The PDK used here is ASAP7 with modified .lib files: the timing, capacitance and power values were changed, while the .lef, .gds and wire RC files are unchanged. All results below are for the modified .lib, and differ from what the original PDK gives.

File: config.mk
export PLATFORM = asap7
export DESIGN_NAME = vga_rx_flat
export DESIGN_NICKNAME = d
export VERILOG_FILES = /design/src/rtl/vga_rx_if.sv /design/src/rtl/vga_rx.sv /design/src/flat_wrapper.sv
export SDC_FILE = /design/constraint.sdc
export NUM_CORES = 1
export LEC_CHECK = 0
export ABC_AREA = 1
export BUFFER_PORTS_ARGS = -buffer_cell BUFx2_ASAP7_75t_R
export CAP_MARGIN = 10
export CORE_UTILIZATION = 60
export CORNER = WC
export DETAILED_ROUTE_END_ITERATION = 10
export PLACE_DENSITY_LB_ADDON = 0.1
export SYNTH_ARGS = -nofsm -noshare
export SYNTH_HDL_FRONTEND = slang
export SYNTH_SLANG_ARGS = --single-unit
export TNS_END_PERCENT = 10
export WC_NLDM_LIB_FILES = /design/modified/asap7sc7p5t_AO_RVT_SS_nldm_211120.lib /design/modified/asap7sc7p5t_INVBUF_RVT_SS_nldm_220122.lib /design/modified/asap7sc7p5t_OA_RVT_SS_nldm_211120.lib /design/modified/asap7sc7p5t_SIMPLE_RVT_SS_nldm_211120.lib /design/modified/asap7sc7p5t_SEQ_RVT_SS_nldm_220123.lib
File: constraint.sdc
# times in ps, capacitances in fF
create_clock -name clk_i -period 530 [get_ports clk_i]
set_clock_uncertainty 15 [all_clocks]
set_input_delay 26.5 -clock clk_i [delete_from_list [all_inputs] [get_ports clk_i]]
set_output_delay 26.5 -clock clk_i [all_outputs]
set_load 1 [all_outputs]
File: src/rtl/vga_rx_if.sv
// Packed-pixel stream leaving vga_rx: first-word-fall-through valid/ready with a start-of-frame tag.
interface vga_rx_if;
    logic        valid;
    logic        ready;
    logic [31:0] data;
    logic        sof;

    modport master (output valid, output data, output sof, input ready);
    modport slave  (input valid, input data, input sof, output ready);
endinterface

File: src/rtl/vga_rx.sv
// VGA/LCD receive front-end: registers the RGB565 bus, measures line/frame timing,
// packs visible pixel pairs into 32-bit words and queues them in a small FWFT FIFO.
module vga_rx #(
    parameter int unsigned FIFO_DEPTH = 4,
    parameter int unsigned CNT_WIDTH  = 12
) (
    input  logic         clk_i,
    input  logic         rst_i,
    input  logic         en_i,
    input  logic         hspol_i,
    input  logic         vspol_i,
    input  logic [4:0]   vga_r_i,
    input  logic [5:0]   vga_g_i,
    input  logic [4:0]   vga_b_i,
    input  logic         vga_hsync_i,
    input  logic         vga_vsync_i,
    input  logic         vga_de_i,
    vga_rx_if.master     pix,
    output logic [15:0]  meas_hvlen_o,
    output logic [15:0]  meas_vvlen_o,
    output logic [9:0]   meas_hsnsize_o,
    output logic [9:0]   meas_vsnsize_o,
    output logic         meas_vld_o,
    output logic         frame_done_o,
    output logic         ovf_o,
    input  logic         ovf_clr_i
);

    localparam int unsigned AW = (FIFO_DEPTH > 1) ? $clog2(FIFO_DEPTH) : 1;
    localparam logic [CNT_WIDTH-1:0] CNT_MAX = '1;

    typedef enum logic {ST_WAIT, ST_RUN} state_t;
    state_t state, state_nx;

    function automatic logic [CNT_WIDTH-1:0] sat_inc(input logic [CNT_WIDTH-1:0] v);
        return (v == CNT_MAX) ? v : v + CNT_WIDTH'(1);
    endfunction

    logic [15:0] pix_s1;
    logic        hs_s1, vs_s1, de_s1;
    logic        hs_d, vs_d, de_d;
    logic        hs_rise, hs_fall, vs_rise, vs_fall, de_fall;
    logic        run;

    always_ff @(posedge clk_i) begin
        if (rst_i) begin
            pix_s1 <= '0;
            hs_s1  <= 1'b0;
            vs_s1  <= 1'b0;
            de_s1  <= 1'b0;
            hs_d   <= 1'b0;
            vs_d   <= 1'b0;
            de_d   <= 1'b0;
        end else begin
            pix_s1 <= {vga_r_i, vga_g_i, vga_b_i};
            hs_s1  <= vga_hsync_i ^ ~hspol_i;
            vs_s1  <= vga_vsync_i ^ ~vspol_i;
            de_s1  <= vga_de_i;
            hs_d   <= hs_s1;
            vs_d   <= vs_s1;
            de_d   <= de_s1;
        end
    end

    assign hs_rise = hs_s1 & ~hs_d;
    assign hs_fall = ~hs_s1 & hs_d;
    assign vs_rise = vs_s1 & ~vs_d;
    assign vs_fall = ~vs_s1 & vs_d;
    assign de_fall = ~de_s1 & de_d;

    // Capture only starts on a vsync rising edge, so a partial frame is never measured or packed.
    always_ff @(posedge clk_i) begin
        if (rst_i) state <= ST_WAIT;
        else       state <= state_nx;
    end

    always_comb begin
        state_nx = state;
        run      = 1'b0;
        case (state)
            ST_WAIT: begin
                if (en_i && vs_rise) begin
                    state_nx = ST_RUN;
                    run      = 1'b1;
                end
            end
            ST_RUN: begin
                if (en_i) run = 1'b1;
                else      state_nx = ST_WAIT;
            end
            default: state_nx = ST_WAIT;
        endcase
    end

    logic [CNT_WIDTH-1:0] hcnt, lcnt, hs_cnt, vs_cnt, shadow_h;
    logic [15:0]          half;
    logic                 half_vld;
    logic                 sof_tag;
    logic                 push;
    logic [31:0]          push_word;
    logic                 commit;

    always_comb begin
        push      = 1'b0;
        push_word = '0;
        if (run && half_vld) begin
            if (de_s1) begin
                push      = 1'b1;
                push_word = {pix_s1, half};
            end else if (de_fall) begin
                push      = 1'b1;
                push_word = {16'h0000, half};
            end
        end
    end

    assign commit = run & vs_rise & (lcnt != '0);

    always_ff @(posedge clk_i) begin
        if (rst_i || !run) begin
            hcnt     <= '0;
            lcnt     <= '0;
            hs_cnt   <= '0;
            vs_cnt   <= '0;
            shadow_h <= '0;
            half     <= '0;
            half_vld <= 1'b0;
            sof_tag  <= 1'b0;
        end else begin
            if (de_s1) begin
                hcnt <= sat_inc(hcnt);
            end else if (de_fall) begin
                shadow_h <= hcnt;
                lcnt     <= sat_inc(lcnt);
                hcnt     <= '0;
            end
            if (vs_rise) lcnt <= '0;

            hs_cnt <= hs_s1 ? sat_inc(hs_cnt) : '0;
            if (vs_rise)             vs_cnt <= hs_rise ? CNT_WIDTH'(1) : '0;
            else if (vs_s1 && hs_rise) vs_cnt <= sat_inc(vs_cnt);

            if (de_s1) begin
                if (half_vld) begin
                    half_vld <= 1'b0;
                end else begin
                    half     <= pix_s1;
                    half_vld <= 1'b1;
                end
            end else if (de_fall) begin
                half_vld <= 1'b0;
            end

            if (push)    sof_tag <= 1'b0;
            if (vs_rise) sof_tag <= 1'b1;
        end
    end

    always_ff @(posedge clk_i) begin
        if (rst_i) begin
            meas_hvlen_o   <= '0;
            meas_vvlen_o   <= '0;
            meas_hsnsize_o <= '0;
            meas_vsnsize_o <= '0;
            meas_vld_o     <= 1'b0;
            frame_done_o   <= 1'b0;
        end else begin
            frame_done_o <= commit;
            if (commit) begin
                meas_hvlen_o <= 16'(shadow_h);
                meas_vvlen_o <= 16'(lcnt);
                meas_vld_o   <= 1'b1;
            end
            if (run && hs_fall) meas_hsnsize_o <= 10'(hs_cnt);
            if (run && vs_fall) meas_vsnsize_o <= 10'(vs_cnt);
        end
    end

    logic [32:0]   mem [FIFO_DEPTH];
    logic [AW-1:0] wr_ptr, rd_ptr;
    logic [AW:0]   count;
    logic          full, pop, wr_ok;
    logic [32:0]   head;

    assign full      = (count == (AW+1)'(FIFO_DEPTH));
    assign pop       = pix.valid & pix.ready;
    assign wr_ok     = push & (~full | pop);
    assign head      = mem[rd_ptr];
    assign pix.valid = (count != '0);
    assign pix.data  = pix.valid ? head[31:0] : '0;
    assign pix.sof   = pix.valid & head[32];

    always_ff @(posedge clk_i) begin
        if (wr_ok) mem[wr_ptr] <= {sof_tag, push_word};
    end

    always_ff @(posedge clk_i) begin
        if (rst_i || !en_i) begin
            wr_ptr <= '0;
            rd_ptr <= '0;
            count  <= '0;
        end else begin
            if (wr_ok) wr_ptr <= wr_ptr + AW'(1);
            if (pop)   rd_ptr <= rd_ptr + AW'(1);
            case ({wr_ok, pop})
                2'b10:   count <= count + (AW+1)'(1);
                2'b01:   count <= count - (AW+1)'(1);
                default: count <= count;
            endcase
        end
    end

    // A dropped word sets the flag even if a clear arrives in the same cycle.
    always_ff @(posedge clk_i) begin
        if (rst_i)                     ovf_o <= 1'b0;
        else if (push && full && !pop) ovf_o <= 1'b1;
        else if (ovf_clr_i)            ovf_o <= 1'b0;
    end

endmodule

File: src/flat_wrapper.sv
// flat-port wrapper written by rule: the top's interface ports become plain ports
module vga_rx_flat 
#(
    parameter int unsigned FIFO_DEPTH = 4,
    parameter int unsigned CNT_WIDTH  = 12
)
  (clk_i, rst_i, en_i, hspol_i, vspol_i, vga_r_i, vga_g_i, vga_b_i, vga_hsync_i, vga_vsync_i, vga_de_i, meas_hvlen_o, meas_vvlen_o, meas_hsnsize_o, meas_vsnsize_o, meas_vld_o, frame_done_o, ovf_o, ovf_clr_i, pix_valid, pix_data, pix_sof, pix_ready);
  vga_rx_if pix_i ();
  input  logic clk_i;
  input  logic rst_i;
  input  logic en_i;
  input  logic hspol_i;
  input  logic vspol_i;
  input  logic [4:0] vga_r_i;
  input  logic [5:0] vga_g_i;
  input  logic [4:0] vga_b_i;
  input  logic vga_hsync_i;
  input  logic vga_vsync_i;
  input  logic vga_de_i;
  output logic [15:0] meas_hvlen_o;
  output logic [15:0] meas_vvlen_o;
  output logic [9:0] meas_hsnsize_o;
  output logic [9:0] meas_vsnsize_o;
  output logic meas_vld_o;
  output logic frame_done_o;
  output logic ovf_o;
  input  logic ovf_clr_i;
  output wire logic [$bits(pix_i.valid)-1:0] pix_valid;
  output wire logic [$bits(pix_i.data)-1:0] pix_data;
  output wire logic [$bits(pix_i.sof)-1:0] pix_sof;
  input wire logic [$bits(pix_i.ready)-1:0] pix_ready;
  assign pix_valid = pix_i.valid;
  assign pix_data = pix_i.data;
  assign pix_sof = pix_i.sof;
  assign pix_i.ready = pix_ready;
  vga_rx #(.FIFO_DEPTH(FIFO_DEPTH), .CNT_WIDTH(CNT_WIDTH)) u_core (.clk_i(clk_i), .rst_i(rst_i), .en_i(en_i), .hspol_i(hspol_i), .vspol_i(vspol_i), .vga_r_i(vga_r_i), .vga_g_i(vga_g_i), .vga_b_i(vga_b_i), .vga_hsync_i(vga_hsync_i), .vga_vsync_i(vga_vsync_i), .vga_de_i(vga_de_i), .pix(pix_i), .meas_hvlen_o(meas_hvlen_o), .meas_vvlen_o(meas_vvlen_o), .meas_hsnsize_o(meas_hsnsize_o), .meas_vsnsize_o(meas_vsnsize_o), .meas_vld_o(meas_vld_o), .frame_done_o(frame_done_o), .ovf_o(ovf_o), .ovf_clr_i(ovf_clr_i));
endmodule
File: asap7_excerpts/config.mk
# From asap7/config.mk (excerpt)
# A value set with ?= is a default, which the design's own settings replace.
export DONT_USE_CELLS          = *x1p*_ASAP7* *xp*_ASAP7*
export DONT_USE_CELLS          += SDF* ICG*
export PLACE_DENSITY ?= 0.60
export MIN_ROUTING_LAYER       ?= M2
export MIN_CLK_ROUTING_LAYER   ?= M4
export MAX_ROUTING_LAYER       ?= M7
File: asap7_excerpts/tech.lef
# From asap7/lef/asap7_tech_1x_201209.lef (excerpt)
LAYER M1
  TYPE ROUTING ;
  DIRECTION VERTICAL ;
  PITCH 0.036 ;
  WIDTH 0.018 ;
END M1
LAYER M2
  TYPE ROUTING ;
  DIRECTION HORIZONTAL ;
  WIDTH 0.018 ;
  PITCH 0.045 0.036 ;
END M2
LAYER M3
  TYPE ROUTING ;
  DIRECTION VERTICAL ;
  PITCH 0.036 ;
  WIDTH 0.018 ;
END M3
LAYER M4
  TYPE ROUTING ;
  DIRECTION HORIZONTAL ;
  PITCH 0.048 ;
  WIDTH 0.024 ;
END M4
LAYER M5
  TYPE ROUTING ;
  DIRECTION VERTICAL ;
  PITCH 0.048 ;
  WIDTH 0.024 ;
END M5
LAYER M6
  TYPE ROUTING ;
  DIRECTION HORIZONTAL ;
  PITCH 0.064 ;
  WIDTH 0.032 ;
END M6
LAYER M7
  TYPE ROUTING ;
  DIRECTION VERTICAL ;
  PITCH 0.064 ;
  WIDTH 0.032 ;
  TYPE ROUTING ;
  DIRECTION VERTICAL ;
END M7
# From asap7/lef/asap7sc7p5t_28_R_1x_220121a.lef (excerpt)
SITE asap7sc7p5t
  CLASS CORE ;
  SIZE 0.054 BY 0.270 ;
END asap7sc7p5t
File: asap7_excerpts/setRC.tcl
# From asap7/setRC.tcl (excerpt)
# Resistance in kohm and capacitance in fF, per um of wire. Final timing uses extracted values instead.
set_layer_rc -layer M2 -resistance 4.62311E-02 -capacitance 1.84542E-01
set_layer_rc -layer M3 -resistance 3.63251E-02 -capacitance 1.53955E-01
set_layer_rc -layer M4 -resistance 2.03083E-02 -capacitance 1.89434E-01
set_layer_rc -layer M5 -resistance 1.93005E-02 -capacitance 1.71593E-01
set_layer_rc -layer M6 -resistance 1.18619E-02 -capacitance 1.76146E-01
set_layer_rc -layer M7 -resistance 1.25311E-02 -capacitance 1.47030E-01
set_wire_rc -signal -resistance 3.23151E-02 -capacitance 1.73323E-01
set_wire_rc -clock -resistance 5.13971E-02 -capacitance 1.44549E-01
File: asap7_excerpts/modified/cells.lib
/* Modified .lib (not the original ASAP7 values) */
/* Excerpt of the modified library that the flow read. Cells: for some kinds of gate, the type with
   the most instances after synthesis of the first run. It also covers part of the worst setup path
   after layout of the first run. Some of that path's arcs have their delay table, with only the
   index points near the path's slews and loads. Where several tables fit an arc's edges, the
   slowest sets its delay; tables that set no delay on this path are left out. Further tables are
   examples, with their first few index points only. All files have the units and conditions of the
   first. Everything else is left out. */
/* /design/modified/asap7sc7p5t_AO_RVT_SS_nldm_211120.lib (modified) */
library (asap7sc7p5t_AO_RVT_SS_nldm_211120) {
  delay_model : table_lookup;
  capacitive_load_unit (1,ff);
  leakage_power_unit : "1pW";
  time_unit : "1ps";
  voltage_unit : "1V";
  nom_voltage : 0.63;
  lu_table_template (delay_template_7x7_x1) {
    variable_1 : input_net_transition;
    variable_2 : total_output_net_capacitance;
  }
  cell (AO21x1_ASAP7_75t_R) {
    area : 0.08748;
    leakage_power () {
      value : 1882.77;
    }
    pin (Y) {
      direction : output;
      function : "(A1 * A2) + (B)";
    }
    pin (A1) {
      direction : input;
      capacitance : 0.735744;
    }
    pin (A2) {
      direction : input;
      capacitance : 0.7554;
    }
    pin (B) {
      direction : input;
      capacitance : 0.756672;
    }
  }
  cell (AOI21x1_ASAP7_75t_R) {
    area : 0.11664;
    pin (Y) {
      direction : output;
      function : "(!A1 * !B) + (!A2 * !B)";
      timing () {
        related_pin : "B";
        timing_sense : negative_unate;
        timing_type : combinational;
        when : "(A1 * !A2)";
        cell_fall (delay_template_7x7_x1) {
          index_1 ("40, 80, 160");
          index_2 ("0.72, 1.44, 2.88");
          values ( \
            "10.9244, 13.2952, 17.1932", \
            "14.7807, 18.2249, 23.6353", \
            "20.2951, 25.0461, 32.4675" \
          );
        }
      }
    }
    pin (A1) {
      direction : input;
      capacitance : 1.47211;
    }
    pin (A2) {
      direction : input;
      capacitance : 1.26605;
    }
    pin (B) {
      direction : input;
      capacitance : 1.52488;
    }
  }
}
/* /design/modified/asap7sc7p5t_INVBUF_RVT_SS_nldm_220122.lib (modified) */
library (asap7sc7p5t_INVBUF_RVT_SS_nldm_211120) {
  lu_table_template (delay_template_7x7_x1) {
    variable_1 : input_net_transition;
    variable_2 : total_output_net_capacitance;
  }
  cell (BUFx2_ASAP7_75t_R) {
    area : 0.0729;
    leakage_power () {
      value : 4318.71;
    }
    pin (Y) {
      direction : output;
      function : "A";
      timing () {
        related_pin : "A";
        timing_sense : positive_unate;
        timing_type : combinational;
        cell_fall (delay_template_7x7_x1) {
          index_1 ("10, 20, 40");
          index_2 ("1.44, 2.88");
          values ( \
            "19.6593, 22.7628", \
            "22.0821, 25.1967", \
            "26.7928, 29.9125" \
          );
        }
      }
    }
    pin (A) {
      direction : input;
      capacitance : 0.511565;
    }
  }
  cell (BUFx5_ASAP7_75t_R) {
    area : 0.11664;
    pin (Y) {
      direction : output;
      function : "A";
      timing () {
        related_pin : "A";
        timing_sense : positive_unate;
        timing_type : combinational;
        cell_rise (delay_template_7x7_x1) {
          index_1 ("160, 320");
          index_2 ("23.04, 46.08");
          values ( \
            "66.8961, 86.974", \
            "83.4043, 103.528" \
          );
        }
      }
    }
    pin (A) {
      direction : input;
      capacitance : 0.593389;
    }
  }
  cell (INVx1_ASAP7_75t_R) {
    area : 0.04374;
    leakage_power () {
      value : 968.806;
    }
    pin (Y) {
      direction : output;
      function : "!A";
      timing () {
        related_pin : "A";
        timing_sense : negative_unate;
        timing_type : combinational;
        cell_rise (delay_template_7x7_x1) {
          index_1 ("10, 20, 40");
          index_2 ("0.72, 1.44, 2.88");
          values ( \
            "9.94968, 13.9613, 21.8374", \
            "12.9285, 17.0245, 24.9183", \
            "17.1425, 22.8023, 31.3699" \
          );
        }
      }
    }
    pin (A) {
      direction : input;
      capacitance : 0.74082;
    }
  }
  cell (INVx3_ASAP7_75t_R) {
    area : 0.0729;
    pin (Y) {
      direction : output;
      function : "!A";
      timing () {
        related_pin : "A";
        timing_sense : negative_unate;
        timing_type : combinational;
        cell_rise (delay_template_7x7_x1) {
          index_1 ("20, 40");
          index_2 ("23.04, 46.08, 92.16");
          values ( \
            "50.7461, 92.5131, 176.11", \
            "57.1412, 98.9749, 182.188" \
          );
        }
      }
    }
    pin (A) {
      direction : input;
      capacitance : 2.10198;
    }
  }
}
/* /design/modified/asap7sc7p5t_OA_RVT_SS_nldm_211120.lib (modified) */
library (asap7sc7p5t_OA_RVT_SS_nldm_211120) {
  lu_table_template (delay_template_7x7_x1) {
    variable_1 : input_net_transition;
    variable_2 : total_output_net_capacitance;
  }
  power_lut_template (power_template_7x7_x1) {
    variable_1 : input_transition_time;
    variable_2 : total_output_net_capacitance;
  }
  cell (OAI21x1_ASAP7_75t_R) {
    area : 0.11664;
    leakage_power () {
      value : 3665.68;
    }
    pin (Y) {
      direction : output;
      function : "(!A1 * !A2) + (!B)";
      timing () {
        related_pin : "A1";
        timing_sense : negative_unate;
        timing_type : combinational;
        cell_rise (delay_template_7x7_x1) {
          index_1 ("5, 10, 20");
          index_2 ("0.72, 1.44, 2.88");
          values ( \
            "9.67174, 12.6645, 18.5581", \
            "10.5747, 13.5532, 19.4892", \
            "12.511, 15.497, 21.4439" \
          );
        }
      }
      internal_power () {
        related_pin : "B";
        when : "(!A1 * A2)";
        rise_power (power_template_7x7_x1) {
          index_1 ("5, 10, 20");
          index_2 ("0.72, 1.44");
          values ( \
            "0.205647, 0.20822", \
            "0.201992, 0.204559", \
            "0.197062, 0.200521" \
          );
        }
      }
    }
    pin (A1) {
      direction : input;
      capacitance : 1.02824;
    }
    pin (A2) {
      direction : input;
      capacitance : 0.874367;
    }
    pin (B) {
      direction : input;
      capacitance : 1.16756;
    }
  }
}
/* /design/modified/asap7sc7p5t_SIMPLE_RVT_SS_nldm_211120.lib (modified) */
library (asap7sc7p5t_SIMPLE_RVT_SS_nldm_211120) {
  lu_table_template (delay_template_7x7_x1) {
    variable_1 : input_net_transition;
    variable_2 : total_output_net_capacitance;
  }
  power_lut_template (power_template_7x7_x1) {
    variable_1 : input_transition_time;
    variable_2 : total_output_net_capacitance;
  }
  cell (AND2x2_ASAP7_75t_R) {
    area : 0.08748;
    leakage_power () {
      value : 3478.03;
    }
    pin (Y) {
      direction : output;
      function : "(A * B)";
      timing () {
        related_pin : "A";
        timing_sense : positive_unate;
        timing_type : combinational;
        cell_rise (delay_template_7x7_x1) {
          index_1 ("5, 10");
          index_2 ("1.44, 2.88");
          values ( \
            "18.6989, 22.4482", \
            "19.6411, 23.3886" \
          );
        }
      }
    }
    pin (A) {
      direction : input;
      capacitance : 0.487771;
    }
    pin (B) {
      direction : input;
      capacitance : 0.534523;
    }
  }
  cell (NAND2x1_ASAP7_75t_R) {
    area : 0.08748;
    leakage_power () {
      value : 1417.66;
    }
    pin (Y) {
      direction : output;
      function : "(!A) + (!B)";
      timing () {
        related_pin : "B";
        timing_sense : negative_unate;
        timing_type : combinational;
        cell_fall (delay_template_7x7_x1) {
          index_1 ("20, 40, 80");
          index_2 ("2.88, 5.76");
          values ( \
            "13.4934, 20.7063", \
            "17.4373, 24.8131", \
            "23.0487, 32.2936" \
          );
        }
      }
      internal_power () {
        related_pin : "B";
        rise_power (power_template_7x7_x1) {
          index_1 ("5, 10, 20");
          index_2 ("0.72, 1.44");
          values ( \
            "0.145544, 0.150096", \
            "0.139566, 0.145267", \
            "0.134925, 0.138" \
          );
        }
      }
    }
    pin (A) {
      direction : input;
      capacitance : 0.91565;
    }
    pin (B) {
      direction : input;
      capacitance : 0.9152;
    }
  }
  cell (NOR2x1_ASAP7_75t_R) {
    area : 0.08748;
    leakage_power () {
      value : 2001.74;
    }
    pin (Y) {
      direction : output;
      function : "(!A * !B)";
      timing () {
        related_pin : "A";
        timing_sense : negative_unate;
        timing_type : combinational;
        cell_rise (delay_template_7x7_x1) {
          index_1 ("5, 10, 20");
          index_2 ("0.72, 1.44");
          values ( \
            "13.6658, 18.2229", \
            "15.2653, 19.8562", \
            "18.0342, 22.6594" \
          );
        }
      }
    }
    pin (A) {
      direction : input;
      capacitance : 1.27868;
    }
    pin (B) {
      direction : input;
      capacitance : 1.29969;
    }
  }
  cell (OR3x1_ASAP7_75t_R) {
    area : 0.08748;
    leakage_power () {
      value : 1634.37;
    }
    pin (Y) {
      direction : output;
      function : "(A) + (B) + (C)";
      timing () {
        related_pin : "A";
        timing_sense : positive_unate;
        timing_type : combinational;
        cell_rise (delay_template_7x7_x1) {
          index_1 ("5, 10, 20");
          index_2 ("0.72, 1.44");
          values ( \
            "12.128, 15.2005", \
            "13.2275, 16.315", \
            "15.4201, 18.4913" \
          );
        }
      }
    }
    pin (A) {
      direction : input;
      capacitance : 0.61508;
    }
    pin (B) {
      direction : input;
      capacitance : 0.572211;
    }
    pin (C) {
      direction : input;
      capacitance : 0.572795;
    }
  }
  cell (TIELOx1_ASAP7_75t_R) {
    area : 0.04374;
    leakage_power () {
      value : 2.39534;
    }
    pin (L) {
      direction : output;
      function : "0";
    }
  }
  cell (XOR2x2_ASAP7_75t_R) {
    area : 0.16038;
    leakage_power () {
      value : 6846.38;
    }
    pin (Y) {
      direction : output;
      function : "(A * !B) + (!A * B)";
      timing () {
        related_pin : "A";
        timing_sense : positive_unate;
        timing_type : combinational;
        when : "!B";
        cell_rise (delay_template_7x7_x1) {
          index_1 ("5, 10");
          index_2 ("1.44, 2.88");
          values ( \
            "30.1288, 35.6977", \
            "31.4573, 37.0143" \
          );
        }
      }
    }
    pin (A) {
      direction : input;
      capacitance : 0.991288;
    }
    pin (B) {
      direction : input;
      capacitance : 1.05435;
    }
  }
}
/* /design/modified/asap7sc7p5t_SEQ_RVT_SS_nldm_220123.lib (modified) */
library (asap7sc7p5t_SEQ_RVT_SS_nldm_220123) {
  lu_table_template (delay_template_7x7) {
    variable_1 : input_net_transition;
    variable_2 : total_output_net_capacitance;
  }
  power_lut_template (passive_power_template_7x1) {
    variable_1 : input_transition_time;
  }
  cell (DFFHQNx1_ASAP7_75t_R) {
    area : 0.2916;
    leakage_power () {
      value : 5257.56;
    }
    pin (QN) {
      direction : output;
      function : "IQN";
      timing () {
        related_pin : "CLK";
        timing_sense : non_unate;
        timing_type : rising_edge;
        cell_rise (delay_template_7x7) {
          index_1 ("5, 10, 20, 40");
          index_2 ("0.72, 1.44, 2.88");
          values ( \
            "53.048, 58.9317, 68.566", \
            "54.4394, 60.3191, 69.958", \
            "57.2731, 63.1491, 72.7843", \
            "62.5082, 68.3837, 78.0187" \
          );
        }
      }
    }
    pin (CLK) {
      direction : input;
      capacitance : 0.674423;
      internal_power () {
        when : "(!D * !QN)";
        fall_power (passive_power_template_7x1) {
          index_1 ("5, 10");
          values ( \
            "0.460328, 0.458183" \
          );
        }
      }
    }
    pin (D) {
      direction : input;
      capacitance : 0.792336;
    }
    ff (IQN,IQNN) {
      clocked_on : "CLK";
      next_state : "!D";
    }
  }
}
# results with the modified .lib
== Use of the excerpt's cells after synthesis of the first run ==
Cells by type
  INVx1: number 311, total area 13.603 sq um
  DFFHQNx1: number 289, total area 84.272 sq um
  NAND2x1: number 252, total area 22.045 sq um
  OAI21x1: number 157, total area 18.312 sq um
  AO21x1: number 151, total area 13.209 sq um
  AOI21x1: number 115, total area 13.414 sq um
  BUFx2: number 98, total area 7.144 sq um
  AND2x2: number 45, total area 3.937 sq um
  NOR2x1: number 42, total area 3.674 sq um
  OR3x1: number 27, total area 2.362 sq um
  XOR2x2: number 11, total area 1.764 sq um
  TIELOx1: number 1, total area 0.044 sq um
  other types (17): number 164, total area 19.625 sq um
  total: number 1663, total area 203.406 sq um

== Worst setup path after layout of the first run, arc by arc ==
With extracted wires. A load is pins plus wire; the timer also models wire resistance, so a delay can differ from the table's value at that load.
Start of the path
  kind: flip-flop to output port
  launch clock arrival: 89.4 ps
Arcs
  DFFHQNx1: arc CLK -> QN, transitions rise -> rise, input wire delay 0.0 ps, input slew 14.8 ps, output load 2.50 fF, cell delay 68.6 ps, arrival at the output 158.0 ps
  NAND2x1: arc B -> Y, transitions rise -> fall, input wire delay 0.4 ps, input slew 41.9 ps, output load 3.19 fF, cell delay 18.5 ps, arrival at the output 176.9 ps
  INVx1: arc A -> Y, transitions fall -> rise, input wire delay 0.1 ps, input slew 22.7 ps, output load 2.18 fF, cell delay 21.9 ps, arrival at the output 198.8 ps
  NAND2x1: arc B -> Y, transitions rise -> fall, input wire delay 0.1 ps, input slew 31.6 ps, output load 3.79 fF, cell delay 17.9 ps, arrival at the output 216.8 ps
  INVx3: arc A -> Y, transitions fall -> rise, input wire delay 0.5 ps, input slew 25.4 ps, output load 35.02 fF, cell delay 64.4 ps, arrival at the output 281.6 ps
  BUFx5: arc A -> Y, transitions rise -> rise, input wire delay 3.6 ps, input slew 161.1 ps, output load 27.82 fF, cell delay 65.5 ps, arrival at the output 350.7 ps
  AOI21x1: arc B -> Y, transitions rise -> fall, input wire delay 12.0 ps, input slew 75.4 ps, output load 1.14 fF, cell delay 16.2 ps, arrival at the output 379.0 ps
  BUFx2: arc A -> Y, transitions fall -> fall, input wire delay 0.2 ps, input slew 17.2 ps, output load 1.13 fF, cell delay 20.7 ps, arrival at the output 399.9 ps
End of the path
  arrival time: 399.9 ps
  data required time: 488.5 ps
  slack: 88.6 ps

# results with the modified .lib
==> metrics.yaml, run 1 <==
grt:
  grt_pass1_wl_um: 5833
  grt_usage: 0.1054
  grt.m3_usage: 0.2166
  overflow: 0
  m4_usage: 0.02632
  grt_max_degree: 67
  grtUsagem2: 0.2472
  grt_pass1_vias: 12410
  top_usage_layer: "M2"
clock_tree:
  insertion_delay_ps: 91
  clk_pin_slew_ps: 15
  cts_max_path_buffers: 3
  cts_setup_buffers: 0
  holdBufCountCts: 99
  htree_levels: 2
  cts.repair.resized: 0
  cts-root-buf: "BUFx4"
  cts_tree: "done"
  cts_buffers: 44
  clock-sinks: 289
timing:
  period_share: 0.8329
  hold_violations: 0
  setup_tns_ps: 0
  min_period_ps: 441.4
  slew_headroom: 0.1974
  clock.fmax_mhz: 2265
  rsz0062_at_grt: "no"
  setup_slack_ps: 88.56
  whs_ps: 5.648
  slew_viol_final: 0
  finalSetupViolCount: 0
  worstMarginPinSlew_ps: 256.8
worst_hold_path:
  holdPathStages: 5
  hold_class: "input port to flip-flop"
drt:
  final_antenna_net_count: 0
  wl_per_cell_um: 1.798
  firstDrtPassIters: 4
  wl_um: 3561
  drt_iter0_markers: 254
  vias: 13020
  drcViolationCount: 0
  vias_per_cell: 6.575
synth:
  syn_area_per_cell_um2: 0.1223
  synth_area_leader_cell: "DFFHQNx1"
  ys_ff_latch: 289
  yosysMostFrequentCell: "INVx1"
  netlist_area_um2: 203.4
  synthCells: 1663
  synth_flop_cell: "DFFHQNx1"
  seq_area_frac_synth: 0.4143
  synth_top_area_frac: 0.4143
  ys_top_cells_by_area: "DFFHQNx1 41%, NAND2x1 11%, OAI21x1 9.0%, INVx1 6.7%, AOI21x1 6.6%"
  synthTopCellsByCount: "311 x INVx1, 289 x DFFHQNx1, 252 x NAND2x1, 157 x OAI21x1, 151 x AO21x1"
  synth.distinct_cells: 29
  synthArstFlopShare: 0
  ys_warn_count: 1
setup_path:
  start_kind: "flip-flop"
  crit_path_end_kind: "primary output"
  crit_arrival_ps: 400
  r2r_cells: 6
  cp.required_ps: 489
  r2r_setup_slack_ps: 142
  criticalPathCategory: "flip-flop to primary output"
  cp_max_fo: 19
placement:
  port_buffers: 106
  place_ws_ps: 146.9
  gp_congestion: 0.5302
  place_inst: 1813
  dp_hpwl_um: 2324
  placed_cell_area_um2: 208.0
pwr:
  finalPower_mw: 1.016
  leakage_nw: 4996
  ir_worst_vdd_mv: 1.585
  p_per_area_nw_per_um2: 4536
final_layout:
  diodes: 0
  final_cell_area_um2: 224.0
  multi_input_area_um2: 95.98
  seqCellArea_um2: 84.32
  area_delta_synth_final_pct: 10.11
  nets: 1850
  layout-drive-gt1-share: 0.2313
  final_cells: 1980
  fillers: 1785
  final_util: 0.6743
floorplan:
  die_w_um: 20.41
  coreArea_um2: 332.1
  initial_core_util: 0.6124
  rows: 67
  die_h_um: 20.41
  io_pins: 115
  die_area_um2: 416.7
outcome:
  status: "finished clean"
flow_run:
  maxCapViolations: 0
==> logic make-up (layout without fill, tap and decap cells) <==
kind of cell / after synthesis / after routing / synth area share
AOI/OAI and AO/OA: 492 / 492 / 0.2580
DFF: 289 / 289 / 0.4143
and+or+nand+nor: 438 / 438 / 0.2044
xor gates and xnor gates: 12 / 12 / 0.009462
buffers and inverters: 431 / 607 / 0.1136
other: 1 / 8 / 0.0002150
==> report_power, final <==
part	switching, mW	internal [mW]	total, mW
registers	0.00297	0.526	0.531
clock network	0.230	0.215	0.445
logic	0.0215	0.0147	0.0397
==> cells in the final DEF, fill, tap and decap left out, types with 11 or more instances in the layout <==
cell,synthesis,routed
OA211x2,20,20
BUFx8,0,40
NAND3x1,40,40
OA21x2,47,47
OAI21x1,157,157
AOI21x1,115,115
BUFx2,98,222
OR3x1,27,27
XOR2x2,11,11
DFFHQNx1,289,287
NAND2x1,252,252
NOR2x1,42,42
OR2x2,11,11
AO21x1,151,151
AND2x2,45,45
INVx1,311,321
==> sequential cells by signal, indices dropped and copies added (netlist names), 2 cells and up, named ones only <==
register	count
u_core.mem	132
u_core.half	16
u_core.pix_s1	16
u_core.hcnt	12
u_core.hs_cnt	12
u_core.lcnt	12
u_core.meas_hvlen_o	12
u_core.meas_vvlen_o	12
u_core.shadow_h	12
u_core.vs_cnt	12
u_core.meas_hsnsize_o	10
u_core.meas_vsnsize_o	10
u_core.count	3
u_core.rd_ptr	2
u_core.wr_ptr	2
==> metal layers <==
layer | wire (µm) | part of all wire | vias up
M1 | - | - | 5502
M7 | 0 | 0 | -
M4 | 302 | 0.085 | 115
M3 | 1742 | 0.49 | 525
M2 | 1419 | 0.40 | 6877
M5 | 96 | 0.027 | 0
M6 | 0 | 0 | 0
==> critical path, stage by stage (launching register included) <==
cell and delay [ps]:
DFFHQNx1 69, NAND2x1 18, INVx1 22, NAND2x1 18, INVx3 64, BUFx5 66, AOI21x1 16, BUFx2 21
==> area by class of cell <==
cell class,instances,share of cell area
Tap cell,134,0.01745
Clock inverter,18,0.003841
Clock buffer,50,0.03515
Sequential cell,289,0.3765
Timing Repair Buffer,227,0.07558
Multi-Input combinational cell,942,0.4286
Inverter,312,0.06139
Tie cell,8,0.001562
==> path summary, 6_finish.rpt <==
| path | start | end |
|---|---|---|
| worst max-delay path | u_core.count[1]$_SDFFE_PP0P_ | pix_data[22] |
| worst min-delay path | en_i | flip-flop |
| worst max register to register | u_core.de_s1$_SDFF_PP0_ | u_core.half[13]$_SDFFE_PP0P_ |
| worst min register to register | u_core.vs_cnt[4]$_SDFFE_PP0P_ | u_core.vs_cnt[4]$_SDFFE_PP0P_ |
Power figures use the tool's default switching activity.
==> run 2: changes to the inputs <==
--- a/config.mk
+++ b/config.mk
@@ -8,7 +8,7 @@
 export ABC_AREA = 1
 export BUFFER_PORTS_ARGS = -buffer_cell BUFx2_ASAP7_75t_R
 export CAP_MARGIN = 10
-export CORE_UTILIZATION = 60
+export CORE_UTILIZATION = 55
 export CORNER = WC
 export DETAILED_ROUTE_END_ITERATION = 10
 export PLACE_DENSITY_LB_ADDON = 0.1
==> constraint.sdc (replaced) <==
# times in ps, capacitances in fF
create_clock -name clk_i -period 380 [get_ports clk_i]
set_clock_uncertainty 15 [all_clocks]
set_input_delay 19 -clock clk_i [delete_from_list [all_inputs] [get_ports clk_i]]
set_output_delay 19 -clock clk_i [all_outputs]
set_load 1 [all_outputs]
# results with the modified .lib
==> run 2 against run 1 <==
Effect of this change:
- clock-buffer cell count decreased by 5
- hold slack improved by 0.083 ps
- routed wire length increased by 3.3%
- critical path depth decreased by 2
- combinational power increased by 50%
- core utilization decreased by 4.4 points
- flip-flop and latch count unchanged
==> metrics.yaml, run 2 (same netlist as run 1, synthesis figures left out) <==
final_layout:
  reg.largest.list: "u_core.mem: 132 flops, u_core.half: 16 flops, u_core.pix_s1: 16 flops"
  layout-drive-gt1-share: 0.2488
  layout_commonest_cell: "INVx1"
  diodes: 0
  final_cell_mix: "327 x INVx1, 287 x DFFHQNx1, 252 x NAND2x1, 252 x BUFx2, 157 x OAI21x1"
  top_register: "u_core.mem"
  final_util: 0.6301
  nets: 1897
  area_delta_synth_final_pct: 12.24
  largest_register_ffs: 132
drt:
  vias: 13370
  firstDrtPassIters: 4
  route.m4.wl_um: 265
  wl_um: 3678
  wl_per_cell_um: 1.806
  wirelength_m2_um: 1545
  drcViolationCount: 0
  m3_wirelength_um: 1765
  drt_iter0_markers: 218
  vias_per_cell: 6.564
  final_antenna_net_count: 0
clock_tree:
  clock-sinks: 289
  insertion_delay_ps: 92
  cts_max_path_buffers: 3
  htree_levels: 2
  cts_buffers: 44
  clk_pin_slew_ps: 16
  cts-root-buf: "BUFx4"
  cts_tree: "done"
placement:
  gp_congestion: 0.5409
  port_buffers: 106
  dp_hpwl_um: 2365
floorplan:
  die_area_um2: 450.7
  io_pins: 115
  initial_core_util: 0.5614
  coreArea_um2: 362.3
  rows: 70
  die_h_um: 21.23
  die_w_um: 21.23
setup_path:
  crit_arrival_ps: 327
  r2r_setup_slack_ps: 35
  cp_max_fo: 66
  cp.required_ps: 346
  start_kind: "flip-flop"
  crit_path_end_kind: "primary output"
  criticalPathCategory: "flip-flop to primary output"
timing:
  slew_headroom: 0.3573
  clock.fmax_mhz: 2770
  finalSetupViolCount: 0
  period_share: 0.9499
  hold_violations: 0
  setup_tns_ps: 0
  rsz0062_at_grt: "no"
  min_period_ps: 361.0
  slew_viol_final: 0
  worstMarginPinSlew_ps: 205.7
outcome:
  status: "finished clean"
grt:
  grt_pass1_vias: 12780
  overflow: 0
  grt_max_degree: 67
  grt_pass1_wl_um: 6025
  grt_usage: 0.09981
pwr:
  p_clk_frac: 0.438
  p_comb_frac: 0.042
  leakage_nw: 5201
  ir_worst_vdd_mv: 2.231
  p_per_area_nw_per_um2: 6224
  power_frac_seq: 0.520
  p_switching_mw: 0.3638
  p_int_mw: 1.052
  switching_share: 0.2560
worst_hold_path:
  hold_class: "input port to flip-flop"
flow_run:
  maxCapViolations: 0
-- run 2: cell count changes in the layout (fill, tap and decap cells not counted) --
cell / previous run / this run
BUFx10: 0 / 1
BUFx2: 222 / 252
BUFx3: 4 / 10
BUFx5: 4 / 1
BUFx6f: 2 / 10
INVx1: 321 / 327
INVx2: 6 / 10
INVx3: 3 / 2
-- run 2: worst max-delay path, cell delays in order, from the launching register on --
cell and delay, ps:
DFFHQNx3 88, BUFx6f 52, AO21x1 29, AO21x1 21, AOI21x1 10, BUFx2 20
-- run 2: metrics by stage --
step / cells / power, mW / setup slack (ps) / cell area, µm² / hold slack, ps
finish: 2037 / 1.421 / 19.03 / 228.3 / 5.731
global route: 2037 / 1.458 / 1.395 / 228.3 / 0.3738
CTS: 2032 / 1.429 / 0.09279 / 227.9 / 0.4993
detailed placement: 1837 / 0.8011 / 35.10 / 210.1 / 26.79
global placement: 1837 / 0.8011 / 38.03 / 210.1 / 26.55
floorplan: 1670 / 0.7933 / 23.55 / 203.7 / 9.735
-- run 2: per-layer routing --
layer | vias to the layer above | share of wire | GRT usage
M3 | 491 | 0.48 | 0.2010
M1 | 5600 | - | -
M5 | 0 | 0.027 | 0.02536
M4 | 116 | 0.072 | 0.02376
M2 | 7164 | 0.42 | 0.2361
M6 | 0 | 0 | 0
M7 | - | 0 | 0
-- run 2: power by group through the flow --
| stage | Clock, mW | Combinational (mW) | Sequential (mW) |
|---|---|---|---|
| 2_1_floorplan | 0 | 0.0367 | 0.757 |
| 4_1_cts | 0.630 | 0.0589 | 0.740 |
| 5_1_grt | 0.657 | 0.0625 | 0.739 |
| 6_report | 0.622 | 0.0595 | 0.739 |
| 3_3_place_gp | 0 | 0.0432 | 0.758 |
| 3_5_place_dp | 0 | 0.0433 | 0.758 |
-- run 2: what timing repair did --
action                                  CTS  global route
gates cloned                              0             0
setup buffers                             1             5
endpoints found under the setup margin   24            34
resized for setup                         2             3
hold endpoints to repair                 60             0
hold buffers                            122             0
pin swaps                                 0             2
-- run 2: area by class of cell --
class / count / area [µm²]
fillers: 1990 / 134.0
multi-input cells: 942 / 95.98
flip-flops and latches: 289 / 84.32
repair buffers: 274 / 21.02
inverters: 312 / 13.76
clock buffers: 45 / 7.509
well taps: 140 / 4.082
clock inverters: 27 / 1.268
tie cells: 8 / 0.3499
-- run 2: worst paths after layout --
path | startpoint | endpoint | cells past startpoint
max | flip-flop | pix_data[14] | 5
min reg2reg | u_core.half[8]$_SDFFE_PP0P_ | u_core.mem[0][8]$_DFFE_PP_ | 1
min | en_i | u_core.hs_cnt[8]$_SDFFE_PP0N_ | 7
max reg2reg | u_core.vs_s1$_SDFF_PP0_ | u_core.count[0]$_SDFFE_PP0P_ | 11
==> run 3: changes to the inputs <==
==> constraint.sdc (replaced) <==
# times in ps, capacitances in fF
create_clock -name clk_i -period 330 [get_ports clk_i]
set_clock_uncertainty 15 [all_clocks]
set_input_delay 16.5 -clock clk_i [delete_from_list [all_inputs] [get_ports clk_i]]
set_output_delay 16.5 -clock clk_i [all_outputs]
set_load 1 [all_outputs]
# results with the modified .lib
==> run 3 against run 2 <==
Effect of this change:
- total power grew 14%
- the flow now finishes with violations (negative setup slack)
- non-clock buffer count up 24
- via count is 1.9% higher
- sequential share of layout area down 0.59 points
- critical endpoint is now pix_data[7]
==> metrics.yaml, run 3 (same netlist as run 1, synthesis figures left out) <==
drt:
  drt_iter0_markers: 161
  vias_per_cell: 6.630
  vias: 13630
  firstDrtPassIters: 4
  wl_um: 3847
  wl_per_cell_um: 1.872
  final_antenna_net_count: 0
  drcViolationCount: 0
clock_tree:
  insertion_delay_ps: 91
  clock-sinks: 289
  clk_pin_slew_ps: 15
  cts_buffers: 44
  htree_levels: 2
  cts-root-buf: "BUFx4"
  cts_max_path_buffers: 3
  cts_tree: "done"
floorplan:
  initial_core_util: 0.5614
  rows: 70
  io_pins: 115
  die_area_um2: 450.7
  die_w_um: 21.23
  coreArea_um2: 362.3
  die_h_um: 21.23
timing:
  whs_ps: 9.213
  setup_slack_ps: -1.673
  min_period_ps: 331.7
  slew_headroom: 0.4154
  worstMarginPinSlew_ps: 187.1
  finalSetupViolCount: 3
  rsz0062_at_grt: "yes"
  clock.fmax_mhz: 3015
  slew_viol_final: 0
  hold_violations: 0
  period_share: 1.005
flow_run:
  maxCapViolations: 0
setup_path:
  criticalPathCategory: "flip-flop to primary output"
  regToRegStartpoint: "u_core.vs_s1$_SDFF_PP0_"
  cp_num_cells: 6
  crit_path_end_kind: "primary output"
  r2r_setup_slack_ps: 13
  crit_arrival_ps: 300
  cp.required_ps: 299
  r2r_cells: 9
  crit_family: "flip-flops"
  critPathMaxStageDelay_ps: 84
  cp_max_fo: 12
  cp.buffers_inverters: 3
  path_cells: "BUFx12f -> BUFx12f -> AO21x1 -> AO21x1 -> AOI21x1 -> BUFx2"
  start_kind: "flip-flop"
  r2r_end: "u_core.mem[0][5]$_DFFE_PP_"
  crit_slowest_cell: "DFFHQNx3"
final_layout:
  area_delta_synth_final_pct: 14.06
  final_cell_mix: "325 x INVx1, 287 x DFFHQNx1, 251 x NAND2x1"
  nets: 1921
  layout_commonest_cell: "INVx1"
  multi_input_area_um2: 96.04
  reg.largest.list: "u_core.mem: 132 flops, u_core.half: 16 flops, u_core.pix_s1: 16 flops"
  layout-drive-gt1-share: 0.2574
  seqCellArea_um2: 84.32
  diodes: 0
  largest_register_ffs: 132
  final_cells: 2055
  top_register: "u_core.mem"
  fillers: 1995
worst_hold_path:
  min_to: "u_core.hs_cnt[8]$_SDFFE_PP0N_"
  hold_class: "input port to flip-flop"
  min-delay-start: "en_i"
  holdPathStages: 7
pwr:
  p_per_area_nw_per_um2: 7008
  leakage_nw: 5542
  ir_worst_vdd_mv: 2.382
grt:
  overflow: 0
  grt_usage: 0.1033
  grt_max_degree: 45
  grt_pass1_wl_um: 6254
  grt_pass1_vias: 12930
outcome:
  status: "finished, violations left"
  violations: "negative setup slack"
placement:
  port_buffers: 106
  gp_congestion: 0.5368
  place_inst: 1857
  dp_hpwl_um: 2507
==> run 3: stage by stage <==
stage	power, mW	setup TNS (ps)	instance area [µm²]	util	worst slack [ps]
2_1_floorplan	0.9131	-2138	205.3	-	-16.97
3_3_place_gp	0.9235	0	211.6	0.5841	19.68
3_5_place_dp	0.9235	0	211.6	0.5841	17.26
4_1_cts	1.632	-193.7	230.6	0.6364	-9.247
5_1_grt	1.666	-349.9	232.0	0.6404	-14.02
6_report	1.626	-3.243	232.0	0.6404	-1.673
==> run 3: worst max-delay path by stage <==
stage	start	to	slack, ps
finish	flip-flop	pix_data[7]	-2
global route	flip-flop	pix_data[25]	-14
CTS	flip-flop	pix_data[7]	-9
detailed placement	u_core.vs_s1$_SDFF_PP0_	u_core.count[2]$_SDFFE_PP0P_	17
global placement	u_core.vs_s1$_SDFF_PP0_	u_core.count[2]$_SDFFE_PP0P_	20
floorplan	u_core.vs_s1$_SDFF_PP0_	u_core.mem[2][0]$_DFFE_PP_	-17
==> run 3: report_power, final <==
part / internal (mW) / switching (mW) / leakage, nW / total, mW
combinational: 0.0287 / 0.0374 / 3990 / 0.0701
clock: 0.335 / 0.370 / 332 / 0.705
sequential: 0.846 / 0.00437 / 1220 / 0.851
total: 1.21 / 0.411 / 5540 / 1.63
==> run 3: routing by layer <==
layer  global-route usage  wire length, µm  vias to the layer above
M3                 0.2114             1894                      509
M5                0.02018               95                        0
M7                      0                0                        -
M6                      0                0                        0
M4                0.02342              267                      119
M1                      -                -                     5642
M2                 0.2469             1589                     7355
==> run 3: timing repair <==
item | CTS | global route
pin swaps | 3 | 14
gates resized for setup | 33 | 36
setup buffers | 7 | 0
endpoints found under the setup margin | 33 | 34
hold buffers | 121 | 1
cloned | 1 | 2
hold endpoints to repair | 44 | 1
==> run 3: cell type report <==
class | instances | area share
inverter | 312 | 0.05957
clock buffer | 45 | 0.03236
tap | 140 | 0.01760
multi-input combinational | 942 | 0.4139
tie | 8 | 0.001508
timing repair buffer | 298 | 0.1075
clock inverter | 21 | 0.004085
sequential | 289 | 0.3634
==> run 3: worst reg2reg max path, stage delays in order, from the launching register on <==
cell and delay (ps):
DFFHQNx1 75, INVx2 17, AND2x4 20, NAND2x2 15, AOI211x1 23, NAND2x2 21, OR3x1 22, BUFx5 45
NAND2x1 33, OAI21x1 10
